<file path="src/rtl/branch_predict_ctrl.sv">
// branch_predict_ctrl
//   Control-flow recovery sequencer for the 5-stage pipeline.
//   - This block holds a direct-mapped BHT of 2-bit saturating counters.
//     The BHT is indexed by pc[IDX_BITS+1:2].
//   - It gives IF a combinational taken/not-taken prediction for conditional branches.
//   - It trains the BHT from each resolved EX branch.
//   - On a mispredict it issues a one-cycle registered PC redirect plus a flush of IF/ID and ID/EX.
//   - It counts resolved and mispredicted branches.
// Ports:
//   clk, rst_n         clock (rising edge), asynchronous active-low reset
//   if_pc              PC of the instruction in IF
//   if_is_branch       IF predecode: conditional branch opcode
//   pred_taken         prediction for if_pc (combinational)
//   ex_branch          valid conditional branch in EX
//   ex_stall           EX frozen; EX inputs ignored
//   ex_pc              PC of the EX branch
//   ex_decision        resolved branch outcome
//   ex_pred_taken      prediction carried down with the branch
//   ex_target          branch target address
//   redirect           registered; load redirect_pc into PC
//   redirect_pc        corrected fetch address (holds when redirect=0)
//   flush_if_id        registered; bubble IF/ID
//   flush_id_ex        registered; bubble ID/EX
//   branch_count       resolved branches (wraps)
//   mispredict_count   mispredicted branches (wraps)
module branch_predict_ctrl #(
  parameter int unsigned IDX_BITS = 4,
  parameter int unsigned PC_W     = 32,
  parameter int unsigned CNT_W    = 32
) (
  input  logic             clk,
  input  logic             rst_n,
  input  logic [PC_W-1:0]  if_pc,
  input  logic             if_is_branch,
  output logic             pred_taken,
  input  logic             ex_branch,
  input  logic             ex_stall,
  input  logic [PC_W-1:0]  ex_pc,
  input  logic             ex_decision,
  input  logic             ex_pred_taken,
  input  logic [PC_W-1:0]  ex_target,
  output logic             redirect,
  output logic [PC_W-1:0]  redirect_pc,
  output logic             flush_if_id,
  output logic             flush_id_ex,
  output logic [CNT_W-1:0] branch_count,
  output logic [CNT_W-1:0] mispredict_count
);

  localparam int unsigned ENTRIES = 2 ** IDX_BITS;

  typedef enum logic {
    NORMAL,
    REDIRECT
  } state_e;

  state_e              state_q;
  logic [1:0]          bht_q [ENTRIES];
  logic                redirect_q;
  logic                flush_if_id_q;
  logic                flush_id_ex_q;
  logic [PC_W-1:0]     redirect_pc_q;
  logic [CNT_W-1:0]    branch_cnt_q;
  logic [CNT_W-1:0]    branch_cnt_d;
  logic [CNT_W-1:0]    mispred_cnt_q;
  logic [CNT_W-1:0]    mispred_cnt_d;

  logic [IDX_BITS-1:0] if_idx;
  logic [IDX_BITS-1:0] ex_idx;
  logic                res;
  logic                mispredict;
  logic [1:0]          bht_cur;
  logic [1:0]          bht_d;
  logic [PC_W-1:0]     redirect_pc_d;
  logic                unused_pc_bits;

  assign if_idx = if_pc[IDX_BITS+1:2];
  assign ex_idx = ex_pc[IDX_BITS+1:2];

  // Only the index bits of if_pc feed the table lookup.
  assign unused_pc_bits = ^{if_pc[PC_W-1:IDX_BITS+2], if_pc[1:0]};

  // The table read happens before this cycle's training write lands.
  // As a result, a same-index update becomes visible only on the next cycle.
  assign pred_taken = if_is_branch & bht_q[if_idx][1];

  // The slot following a mispredict is wrong-path.
  // For that reason, the qualifier also requires the FSM to be in NORMAL.
  assign res        = ex_branch & ~ex_stall & (state_q == NORMAL);
  assign mispredict = res & (ex_decision != ex_pred_taken);

  always_comb begin
    bht_cur = bht_q[ex_idx];
    bht_d   = bht_cur;
    if (ex_decision) begin
      if (bht_cur != 2'b11) bht_d = bht_cur + 2'd1;
    end else begin
      if (bht_cur != 2'b00) bht_d = bht_cur - 2'd1;
    end
  end

  always_comb begin
    branch_cnt_d  = branch_cnt_q;
    mispred_cnt_d = mispred_cnt_q;
    if (res)        branch_cnt_d  = branch_cnt_q + CNT_W'(1);
    if (mispredict) mispred_cnt_d = mispred_cnt_q + CNT_W'(1);
  end

  assign redirect_pc_d = ex_decision ? ex_target : (ex_pc + PC_W'(4));

  // The FSM and all of its registered outputs live in this one block.
  // Because the reset is asynchronous, reset also aborts a redirect that is in flight.
  always_ff @(posedge clk or negedge rst_n) begin
    if (!rst_n) begin
      state_q       <= NORMAL;
      redirect_q    <= 1'b0;
      flush_if_id_q <= 1'b0;
      flush_id_ex_q <= 1'b0;
      redirect_pc_q <= '0;
    end else begin
      case (state_q)
        NORMAL: begin
          if (mispredict) begin
            state_q       <= REDIRECT;
            redirect_q    <= 1'b1;
            flush_if_id_q <= 1'b1;
            flush_id_ex_q <= 1'b1;
            redirect_pc_q <= redirect_pc_d;
          end else begin
            redirect_q    <= 1'b0;
            flush_if_id_q <= 1'b0;
            flush_id_ex_q <= 1'b0;
          end
        end
        REDIRECT: begin
          state_q       <= NORMAL;
          redirect_q    <= 1'b0;
          flush_if_id_q <= 1'b0;
          flush_id_ex_q <= 1'b0;
        end
        default: begin
          state_q       <= NORMAL;
          redirect_q    <= 1'b0;
          flush_if_id_q <= 1'b0;
          flush_id_ex_q <= 1'b0;
        end
      endcase
    end
  end

  always_ff @(posedge clk or negedge rst_n) begin
    if (!rst_n) begin
      for (int unsigned i = 0; i < ENTRIES; i++) bht_q[i] <= 2'b01;
    end else if (res) begin
      bht_q[ex_idx] <= bht_d;
    end
  end

  always_ff @(posedge clk or negedge rst_n) begin
    if (!rst_n) begin
      branch_cnt_q  <= '0;
      mispred_cnt_q <= '0;
    end else begin
      branch_cnt_q  <= branch_cnt_d;
      mispred_cnt_q <= mispred_cnt_d;
    end
  end

  assign redirect         = redirect_q;
  assign redirect_pc      = redirect_pc_q;
  assign flush_if_id      = flush_if_id_q;
  assign flush_id_ex      = flush_id_ex_q;
  assign branch_count     = branch_cnt_q;
  assign mispredict_count = mispred_cnt_q;

endmodule
</file>
<file path="config.mk">
export PLATFORM = ihp-sg13g2
export DESIGN_NAME = branch_predict_ctrl
export DESIGN_NICKNAME = d
export VERILOG_FILES = /design/src/rtl/branch_predict_ctrl.sv
export SDC_FILE = /design/constraint.sdc
export NUM_CORES = 1
export LEC_CHECK = 0
export BUFFER_PORTS_ARGS = -buffer_cell sg13g2_buf_1
export CORE_MARGIN = 20
export CORE_UTILIZATION = 45
export DETAILED_ROUTE_END_ITERATION = 12
export GPL_ROUTABILITY_DRIVEN = 0
export PLACE_DENSITY = 0.72
export SKIP_CTS_REPAIR_TIMING = 1
export SLEW_MARGIN = 20
export SYNTH_ARGS = -nofsm -noshare
export SYNTH_HDL_FRONTEND = slang
export SYNTH_SLANG_ARGS = --single-unit
</file>
<file path="constraint.sdc">
create_clock -name clk -period 1.3 [get_ports clk]
set_clock_uncertainty 0.05 [all_clocks]
set_input_delay 0.065 -clock clk [delete_from_list [all_inputs] [get_ports clk]]
set_output_delay 0.065 -clock clk [all_outputs]
set_load 0.02 [all_outputs]
</file>
==> impl_results.md, run 1 <==
* Status: finished with violations
* Failing checks: fanout limit
* Worst path depth at 5
* Fin area at 0.0180 mm2
* Die Y at 210 um
* # fillers at 1332
* Reg-to-reg endpoint: branch_count[18]
* Diode count at 0
* Final wirelength at 31900 um
* Register area share after synthesis at 48.8%
* Mean post-synth cell area at 17.7 um2
* Worst-Skew Late Latency at 370 ps
* Via Count at 6973
* Top area cells in the synthesized netlist: dfrbpq_1, xnor2_1, o21ai_1
* Area delta synth->final at 39.1%
* Yosys warns at 1
* Mapped cell area at 0.0129 mm2
* Commonest cells in the netlist: dfrbpq_1, o21ai_1, xnor2_1
* R2R Setup Slk at 10 ps
* Crit path cell chain: buf_8 > mux4_1 > mux4_1 > and2_1 > buf_8
* CTS buffer count at 49
* CP max FO at 2
* Sequential cell area at 0.00634 mm2
* First-pass DRT Iterations at 4
* Min Tclk post-route at 1300 ps
* Antenna viol nets, final at 0
* Most used DFF post-synth: dfrbpq_1
* Unrepaired setup endpoints after global routing: yes
* Static leakage at 782 nW
* Crit path buffers/inverters at 2
* Hpwl dp at 23500 um
* Slowest library cell on the worst path: dfrbpq_2
* Via density at 6.08
* Top delay family on crit path: multiplexers
* Die area at 0.0439 mm2
* DRC at 0
* Arrival @ worst endpoint at 1180 ps
* Syn Nets at 835
* Crit path launch type: register
* Hold depth at 4
* Routed len/inst at 27.8 um
* Port bufs at 174
* Global route hottest layer: Metal2
* Clock transition at the registers of the reported paths at 30 ps
* Initial antenna violation count at 0
* Count of cell types in the netlist at 33
* Grt Metal3 use at 14.6%
* Congestion Overflow GR at 0
* TritonCTS clock tree: built
* 1st-iter DRT viols at 310
* Hold_sp: ex_pc[8]
* Pin count of the biggest net entering global routing at 17
* Reg2Reg Depth at 7
* Cell Area, Placed at 0.0152 mm2
* Max Fclk at 0.772 GHz
* Max-fanout violation count at 1
* I/O Pins at 203
* TAP cells at 0
* Site Rows at 44
* Crit. End Element: primary output
* Final hold viol count at 0
* Fin crit share at 99.7%
* #FFs+latches synth at 129
* Initial core utilization at 46.0%
* Core Box Area at 0.0281 mm2
* Max-Cap Viols at 0
* Hold worst-path end: redirect_pc[8]
* Slowest cell delay on critical path at 190 ps
* Endpoints failing setup at 0
* CP Class: register to primary output
* Vias in the first global route at 6745
* Total track usage at 8.88%
* Hold Crit Class: primary input to register
* Ratio of cells with drive above 1 in the final layout at 12.6%
* Max VDD drop at 8950 uV
* Layout net count at 1249
* Max H-tree Level at 5
* Die width at 210 um
* Root buf cell: buf_8
* Final Total Pwr at 13.4 mW
* Final worst slack at 3.84 ps
* Sink Count at 129
* Setup TNS at 0 ps
* Worst-case clock buffer depth at 3
* Req. time, crit path at 1190 ps
* First-pass GRT wire length at 45500 um
* Metal2 Use GR at 21.5%
* Metal4 Track Usage GR at 0.151%
* Placement-stage worst setup slack at -101 ps
* Top cell type's share of synthesized area at 48.8%
* Worst r2r src: branch_count[1]
* Footprint of the multi-input gates at 0.00586 mm2
* Cell Pwr Density at 743 mW/mm2
* Worst slew pin tran at 308 ps
* Synth area leader: dfrbpq_1
* Cell count after synthesis at 732
* Slew Viols, Final at 0
* Count leader, synth: dfrbpq_1
* Normalized max-slew margin at 87.7%
## per-layer routing
metal   routed length (um)  share of wire (%)
Metal2               16700                 52
Metal3               14000                 44
Metal4                1170                3.7
Metal5                  11              0.035
## how the worst max path moves through the flow
stage / slack [ps] / end / start
after floorplan: 1 / branch_count[21] / flush_id_ex
after global placement: -60 / bht_q[27] / ex_pc[2]
after detailed placement: -100 / bht_q[1] / ex_pc[2]
after CTS: -60 / mispredict_count[31] / mispredict_count[8]
after global routing: -80 / branch_count[18] / branch_count[2]
final: 4 / pred_taken / bht_q[19]
## worst register-to-register path: cells and delay by family (launching register included)
kind,cells,stage delay [ps]
simple gates,4,590
buf+inv,2,210
flops,1,180
xor+xnor,1,130
## kinds of logic (layout without fill, tap and decap cells)
| group | after synthesis | in the layout | share of synthesized area (%) |
|---|---|---|---|
| AO/OA/AOI/OAI | 136 | 136 | 10.3 |
| XOR/XNOR | 83 | 83 | 9.31 |
| buffers and inverters | 100 | 515 | 6.74 |
| flip-flops | 129 | 129 | 48.8 |
| multiplexers | 17 | 17 | 4.39 |
| AND/OR/NAND/NOR | 267 | 267 | 20.4 |
## cells in the final DEF (no fill, tap or decap), types with 17 or more instances in the layout
cell type      instances
a21oi_1               33
a22oi_1               25
buf_1                313
buf_16                17
buf_2                 23
buf_8                 50
dfrbpq_1             119
dlygate4sd3_1         56
inv_1                 40
nand2_1               46
nand3_1               40
nand4_1               47
nor2_1                28
o21ai_1               64
xnor2_1               51
xor2_1                32
## through the flow
step	hold WS (ps)	cells	utilization [%]
detailed placement	221	1020	54.1
global route	34.9	1147	64.0
CTS	-147	1072	59.5
floorplan	112	732	-
finish	45.6	1147	64.0
global placement	217	1020	54.1
## state kept, by name, indices dropped and copies added (netlist names)
| signal | count |
|---|---|
| flush_id_ex | 1 |
| redirect_pc | 32 |
| branch_count | 32 |
| mispredict_count | 32 |
| bht_q | 32 |
## where the power goes
part	internal (mW)	total, mW	switching, mW
combinational	0.822	1.87	1.05
clock	3.66	5.11	1.45
sequential	6.13	6.40	0.268
## cell type report
cell class	count	share of cell area, %
clock buffers	51	8.44
flip-flops and latches	129	35.2
inverters	39	1.18
multi-input cells	503	32.6
repair buffers	424	22.6
clock inverters	1	0.0302
Note: power is estimated with default switching activity, not from simulation.
==> run 2: changes to the inputs <==
ABC_AREA = 1   (was unset)
PLACE_DENSITY = 0.73   (was 0.72)
==> run 2 against run 1 <==
Effect of this change:
- power increased by 0.58%
- non-clock buffer count grew 31
- sequential cell count is the same
- maximum frequency fell by 44%
- sequential share of layout area up 0.90 points
- clock power barely moved
- largest cell class unchanged
- the run ends with hold timing, fanout limit, setup timing unresolved
- sequential power is 0.9% higher
- core utilization increased by 6.4 points
- combinational power hardly changed
- final area fell by 2.4%
- worst setup slack worse by 1000 ps
==> impl_results.md, run 2 <==
* Max-Cap Viols at 0 (unchanged)
* Port bufs at 174 (unchanged)
* Hold depth at 5 (+1)
* Static leakage at 611 nW (-22%)
* CTS buffer count at 49 (unchanged)
* CP Class: register to register
* Die Y at 201 um (-4.0%)
* Commonest cells after routing, fill and taps aside: buf_1, dfrbpq_1, inv_1
* Crit path launch type: register
* Unrepaired setup endpoints after global routing: yes
* Final wirelength at 30200 um (-5.4%)
* Commonest cells in the netlist: dfrbpq_1, nand2_1, inv_1
* Register area share after synthesis at 54.0% (+5.2 points)
* Reg2Reg Depth at 20 (+13)
* Clk network pwr share at 38.0% (-0.2 points)
* Top cell type's share of synthesized area at 54.0% (+5.2 points)
* Crit. End Element: register
* Vias in the first global route at 6317 (-6.3%)
* Hold_sp: ex_pc[31]
* Switching pwr at 2.77 mW (+0.27%)
* Normalized max-slew margin at 89.8% (+2.1 points)
* Req. time, crit path at 1490 ps (+300 ps)
* Int Power at 10.7 mW (+0.66%)
* Final core utilization at 70.5% (+6.4 points)
* Area delta synth->final at 50.1%
* Arrival @ worst endpoint at 2510 ps (+1330 ps)
* DRC at 0 (unchanged)
* Reg power frac at 48.0% (+0.2 points)
* CP max FO at 4 (+2)
* Die width at 201 um (-4.0%)
* Worst-Skew Late Latency at 370 ps (about the same)
* TritonCTS clock tree: built
* Diode count at 0 (unchanged)
* Failing checks: hold timing, fanout limit, setup timing
* Cell Area, Placed at 0.0145 mm2 (-4.6%)
* Min Tclk post-route at 2320 ps (+1020 ps)
* Hpwl dp at 21700 um (-7.5%)
* Fin crit share at 178% (+79 points)
* Worst slew pin tran at 256 ps (-52.2 ps)
* Via density at 5.59 (-8.1%)
* Footprint of the multi-input gates at 0.00503 mm2 (-14%)
* Layout net count at 1327 (+6.2%)
* I/O Pins at 203 (unchanged)
* Reg-to-reg endpoint: branch_count[29]
* Ratio of cells with drive above 1 in the final layout at 18.8% (+6.1 points)
* Congestion Overflow GR at 0 (unchanged)
* Site Rows at 41 (-6.8%)
* Placement-stage worst setup slack at -906 ps (-805 ps)
* Clock transition at the registers of the reported paths at 20 ps (about the same)
* Count leader, synth: dfrbpq_1
* Max-fanout violation count at 1 (unchanged)
* Most used DFF post-synth: dfrbpq_1
* Final hold viol count at 3 (+3)
* First-pass GRT wire length at 41200 um (-9.5%)
* Final hold slack at -21.1 ps (-66.7 ps)
* Hold worst-path end: redirect_pc[31]
* Root buf cell: buf_8
* Max Fclk at 0.431 GHz (-44%)
* Top area cells in the synthesized netlist: dfrbpq_1, nand2_1, o21ai_1
* Status: finished with violations
* Syn Nets at 847 (+1.4%)
* Hold Crit Class: primary input to register
* Cell Pwr Density at 766 mW/mm2 (+3.1%)
* Sequential cell area at 0.00634 mm2 (about the same)
* Routed len/inst at 24.6 um (-11%)
* Via Count at 6850 (-1.8%)
* Mean post-synth cell area at 15.7 um2 (-11%)
* Slew Viols, Final at 0 (unchanged)
* Worst r2r src: branch_count[2]
* Initial core utilization at 46.9% (+0.88 points)
* Initial antenna violation count at 0 (unchanged)
* Fin area at 0.0176 mm2 (-2.4%)
* Switch share at 20.6% (-0.064 points)
* Antenna viol nets, final at 0 (unchanged)
* Synth area leader: dfrbpq_1
* R2R Setup Slk at -1020 ps (-1030 ps)
* Final worst slack at -1020 ps (-1020 ps)
* Pin count of the biggest net entering global routing at 17 (unchanged)
* Cell count after synthesis at 744 (+1.6%)
* Core Box Area at 0.0249 mm2 (-11%)
* Yosys warns at 1 (unchanged)
* Sink Count at 129 (unchanged)
* Total track usage at 8.83% (-0.048 points)
* Max VDD drop at 11400 uV (+28%)
* Endpoints failing setup at 58 (+58)
* Die area at 0.0405 mm2 (-7.8%)
* Worst-case clock buffer depth at 3 (unchanged)
* # fillers at 1090 (-18%)
* Mapped cell area at 0.0117 mm2 (-9.6%)
* Count of cell types in the netlist at 28 (-15%)
* Final Total Pwr at 13.5 mW (+0.58%)
* Max H-tree Level at 5 (unchanged)
* 1st-iter DRT viols at 323 (+4.2%)
* Logic pwr share at 14.0% (about the same)
* #FFs+latches synth at 129 (unchanged)
* First-pass DRT Iterations at 4 (unchanged)
* Most common cell after layout, fill and taps aside: buf_1
* TAP cells at 0 (unchanged)
[run 2: worst max path at each step]
stage	from	end	slack (ps)	cells after the start
after floorplan	flush_id_ex	mispredict_count[27]	-1020	17
after global placement	branch_count[2]	branch_count[29]	-780	20
after global routing	branch_count[2]	branch_count[29]	-1220	20
final	branch_count[2]	branch_count[29]	-1020	20
after CTS	branch_count[2]	branch_count[29]	-940	20
after detailed placement	branch_count[2]	branch_count[29]	-910	20
[run 2: power by group through the flow]
stage	combinational, mW	sequential [mW]	clock, mW
final	1.88	6.46	5.11
after global routing	2.05	6.51	5.36
after CTS	1.68	6.46	5.16
after detailed placement	1.68	6.49	0
after global placement	1.64	6.48	0
after floorplan	0.614	6.74	0
[run 2: final cells by class]
cell class                      count  area share [%]
Timing Repair Buffer              455            23.5
Multi-Input combinational cell    497            28.7
Clock buffer                       52            8.69
Inverter                           92            2.95
Sequential cell                   129            36.1
Clock inverter                      1          0.0310
[run 2: per-layer routing]
layer	track usage (%)	vias to the layer above	routed length (um)
Metal1	-	3531	-
Metal2	22.7	3070	16400
Metal3	13.6	249	12000
Metal4	0	0	1810
Metal5	0	-	0
[run 2: cells by family after synthesis]
| kind of cell | Yosys count | synth area share (%) |
|---|---|---|
| xor gates and xnor gates | 48 | 5.96 |
| and+or+nand+nor | 287 | 21.0 |
| buffers and inverters | 118 | 5.97 |
| AOI/OAI and AO/OA | 161 | 12.9 |
| DFF | 129 | 54.0 |
| muxes | 1 | 0.155 |
[run 2: worst max-delay path, cell delays in order (launching register included)]
cell      delay, ps
dfrbpq_2        180
nand3_1         140
nor2_2          100
nand2_2          60
nor2_2           60
nand3_1         100
nor2_1           80
nand3_1         120
nor2_2          100
nand3_1         140
nor2_2          110
nand2_2          70
nor2b_2          70
nand3_1         130
nor3_2          140
nand2_2          80
nor2b_2          70
nand2_2          60
nor3_2          120
buf_2           120
xor2_1          100
[run 2: stage by stage]
step | setup TNS, ps | instances
detailed placement | -41360 | 1096
floorplan | -25920 | 744
global route | -41320 | 1226
global placement | -35440 | 1096
CTS | -33930 | 1149
finish | -32720 | 1226
==> run 3: changes to the inputs <==
TNS_END_PERCENT = 50   (was unset)
==> run 3 against run 2 <==
Effect of this change:
- the run still ends with hold timing, fanout limit, setup timing unresolved
- via count grew 1.1%
- sequential cell count is the same
- sequential share of layout area shrank 0.27 points
- final cell count grew 0.82%
- final area grew 0.70%
- global-route usage grew 0.20 points
- die area is the same
- count of clock-buffer cells in the layout grew 1
- critical path depth grew 4
- register-to-register slack is essentially flat
==> impl_results.md, run 3 (synthesis gave the netlist of run 2 again) <==
* Hold Crit Class: primary input to register
* Worst-case clock buffer depth at 3 (unchanged)
* TritonCTS clock tree: built
* R2R Setup Slk at -1030 ps (about the same)
* I/O Pins at 203 (unchanged)
* Min Tclk post-route at 2330 ps (+12.7 ps)
* Via Count at 6924 (+1.1%)
* Final hold slack at -10.4 ps (+10.7 ps)
* CP max FO at 2 (-2)
* Unrepaired setup endpoints after global routing: yes
* Max H-tree Level at 5 (unchanged)
* Worst-Skew Late Latency at 370 ps (about the same)
* DRC at 0 (unchanged)
* Max-Cap Viols at 0 (unchanged)
* Site Rows at 41 (unchanged)
* Congestion Overflow GR at 0 (unchanged)
* Via density at 5.60 (+0.26%)
* Max Fclk at 0.429 GHz (-0.55%)
* Crit. End Element: register
* Fin crit share at 179% (+0.98 points)
* Antenna viol nets, final at 0 (unchanged)
* Commonest cells after routing, fill and taps aside: buf_1, dfrbpq_1, nand2_1
* Area delta synth->final at 51.2%
* Worst r2r src: branch_count[2]
* Initial core utilization at 46.9% (unchanged)
* Slew Viols, Final at 0 (unchanged)
* Hold depth at 3 (-2)
* CP Class: register to register
* First-pass GRT wire length at 41800 um (+1.6%)
* Req. time, crit path at 1500 ps (about the same)
* 1st-iter DRT viols at 393 (+22%)
* Crit path buffers/inverters at 12 (+11)
* Endpoints failing setup at 59 (+1.7%)
* Max-fanout violation count at 1 (unchanged)
* Crit path cell chain: nand3_1 > nor2_2 > nand2_2 > nor2_2 > nand3_1 > nor2_1 > nand3_1 > nor2_2 > nand3_1 > nor2_2 > buf_1 > buf_1 > buf_1 > buf_1 > buf_1 > buf_1 > buf_1 > buf_1 > buf_1 > buf_1 > buf_1 > buf_1 > a21oi_1 > nor2_1
* Reg-to-reg endpoint: branch_count[15]
* Hold_sp: ex_target[4]
* Cell Pwr Density at 763 mW/mm2 (-0.39%)
* Die area at 0.0405 mm2 (unchanged)
* Most common cell after layout, fill and taps aside: buf_1
* Initial antenna violation count at 0 (unchanged)
* CTS buffer count at 49 (unchanged)
* Top delay family on crit path: simple AND/OR/NAND/NOR gates
* Port bufs at 174 (unchanged)
* Reg2Reg Depth at 24 (+20%)
* Routed len/inst at 25.1 um (+2.1%)
* Final wirelength at 31100 um (+2.9%)
* Status: finished with violations
* Hpwl dp at 21500 um (-1.0%)
* Die width at 201 um (unchanged)
* Clock transition at the registers of the reported paths at 20 ps (about the same)
* Pin count of the biggest net entering global routing at 17 (unchanged)
* Crit path launch type: register
* Root buf cell: buf_8
* Failing checks: hold timing, fanout limit, setup timing
* First-pass DRT Iterations at 5 (+1)
* Final hold viol count at 3 (unchanged)
* Sink Count at 129 (unchanged)
* Hold worst-path end: redirect_pc[4]
* Ratio of cells with drive above 1 in the final layout at 18.0% (-0.72 points)
* Final Total Pwr at 13.5 mW (+0.31%)
* Slowest library cell on the worst path: dfrbpq_2
* Max VDD drop at 25900 uV (+130%)
* TAP cells at 0 (unchanged)
* Slowest cell delay on critical path at 180 ps (about the same)
* Layout net count at 1336 (+0.68%)
* Crit path top cell by count: buf_1
* Diode count at 0 (unchanged)
* Normalized max-slew margin at 86.8% (-3.1 points)
* Static leakage at 613 nW (+0.25%)
* Worst slew pin tran at 332 ps (+76.6 ps)
* Core Box Area at 0.0249 mm2 (unchanged)
* Total track usage at 9.03% (+0.20 points)
* Final worst slack at -1030 ps (-12.7 ps)
* Vias in the first global route at 6399 (+1.3%)
* Die Y at 201 um (unchanged)
* Arrival @ worst endpoint at 2530 ps (+20 ps)
[run 3: cell types whose count changed in the layout (fill, tap and decap cells not counted), sizes merged]
cell	before	now
dlygate4sd3	45	49
buf	462	468
[run 3: worst max-delay path by stage]
stage,startpoint,endpoint,slack [ps],cells past startpoint
3_5_place_dp,branch_count[2],branch_count[29],-950,20
3_3_place_gp,branch_count[2],branch_count[29],-810,20
2_1_floorplan,flush_id_ex,mispredict_count[27],-1020,17
5_1_grt,branch_count[2],branch_count[15],-1230,24
6_report,branch_count[2],branch_count[15],-1030,24
4_1_cts,branch_count[2],branch_count[29],-1020,20
[run 3: stage by stage]
stage / instances / setup TNS [ps] / setup WS, ps / instance area, um2 / util [%]
floorplan: 744 / -25840 / -1020 / 11800 / -
global placement: 1089 / -35360 / -808 / 14500 / 58.1
detailed placement: 1089 / -40890 / -946 / 14500 / 58.1
CTS: 1143 / -31350 / -1020 / 16000 / 64.3
global route: 1236 / -42250 / -1230 / 17700 / 71.0
finish: 1236 / -32380 / -1030 / 17700 / 71.0
[run 3: worst reg2reg max path, delay by kind of cell (launching register included)]
family,cells,stage delay (ps)
AOI/OAI and AO/OA,1,60
and+or+nand+nor,11,1070
buffers and inverters,12,830
DFF,1,180
[run 3: layout make-up]
cell class / count / area, um2
clock inverter: 1 / 5.44
inverter: 92 / 512
clock buffer: 53 / 1530
timing repair buffer: 464 / 4330
sequential: 129 / 6340
multi-input combinational: 497 / 4960
fill: 1072 / 7240
[run 3: metal layers]
metal,track usage (%),vias up,wire [um]
Metal1,-,3543,-
Metal2,23.2,3110,16600
Metal3,13.9,271,12200
Metal4,0.0663,0,2280
Metal5,0,-,0
[run 3: report_power, final]
| group | switching (mW) | internal [mW] |
|---|---|---|
| logic | 1.08 | 0.781 |
| clock network | 1.48 | 3.68 |
| registers | 0.246 | 6.23 |
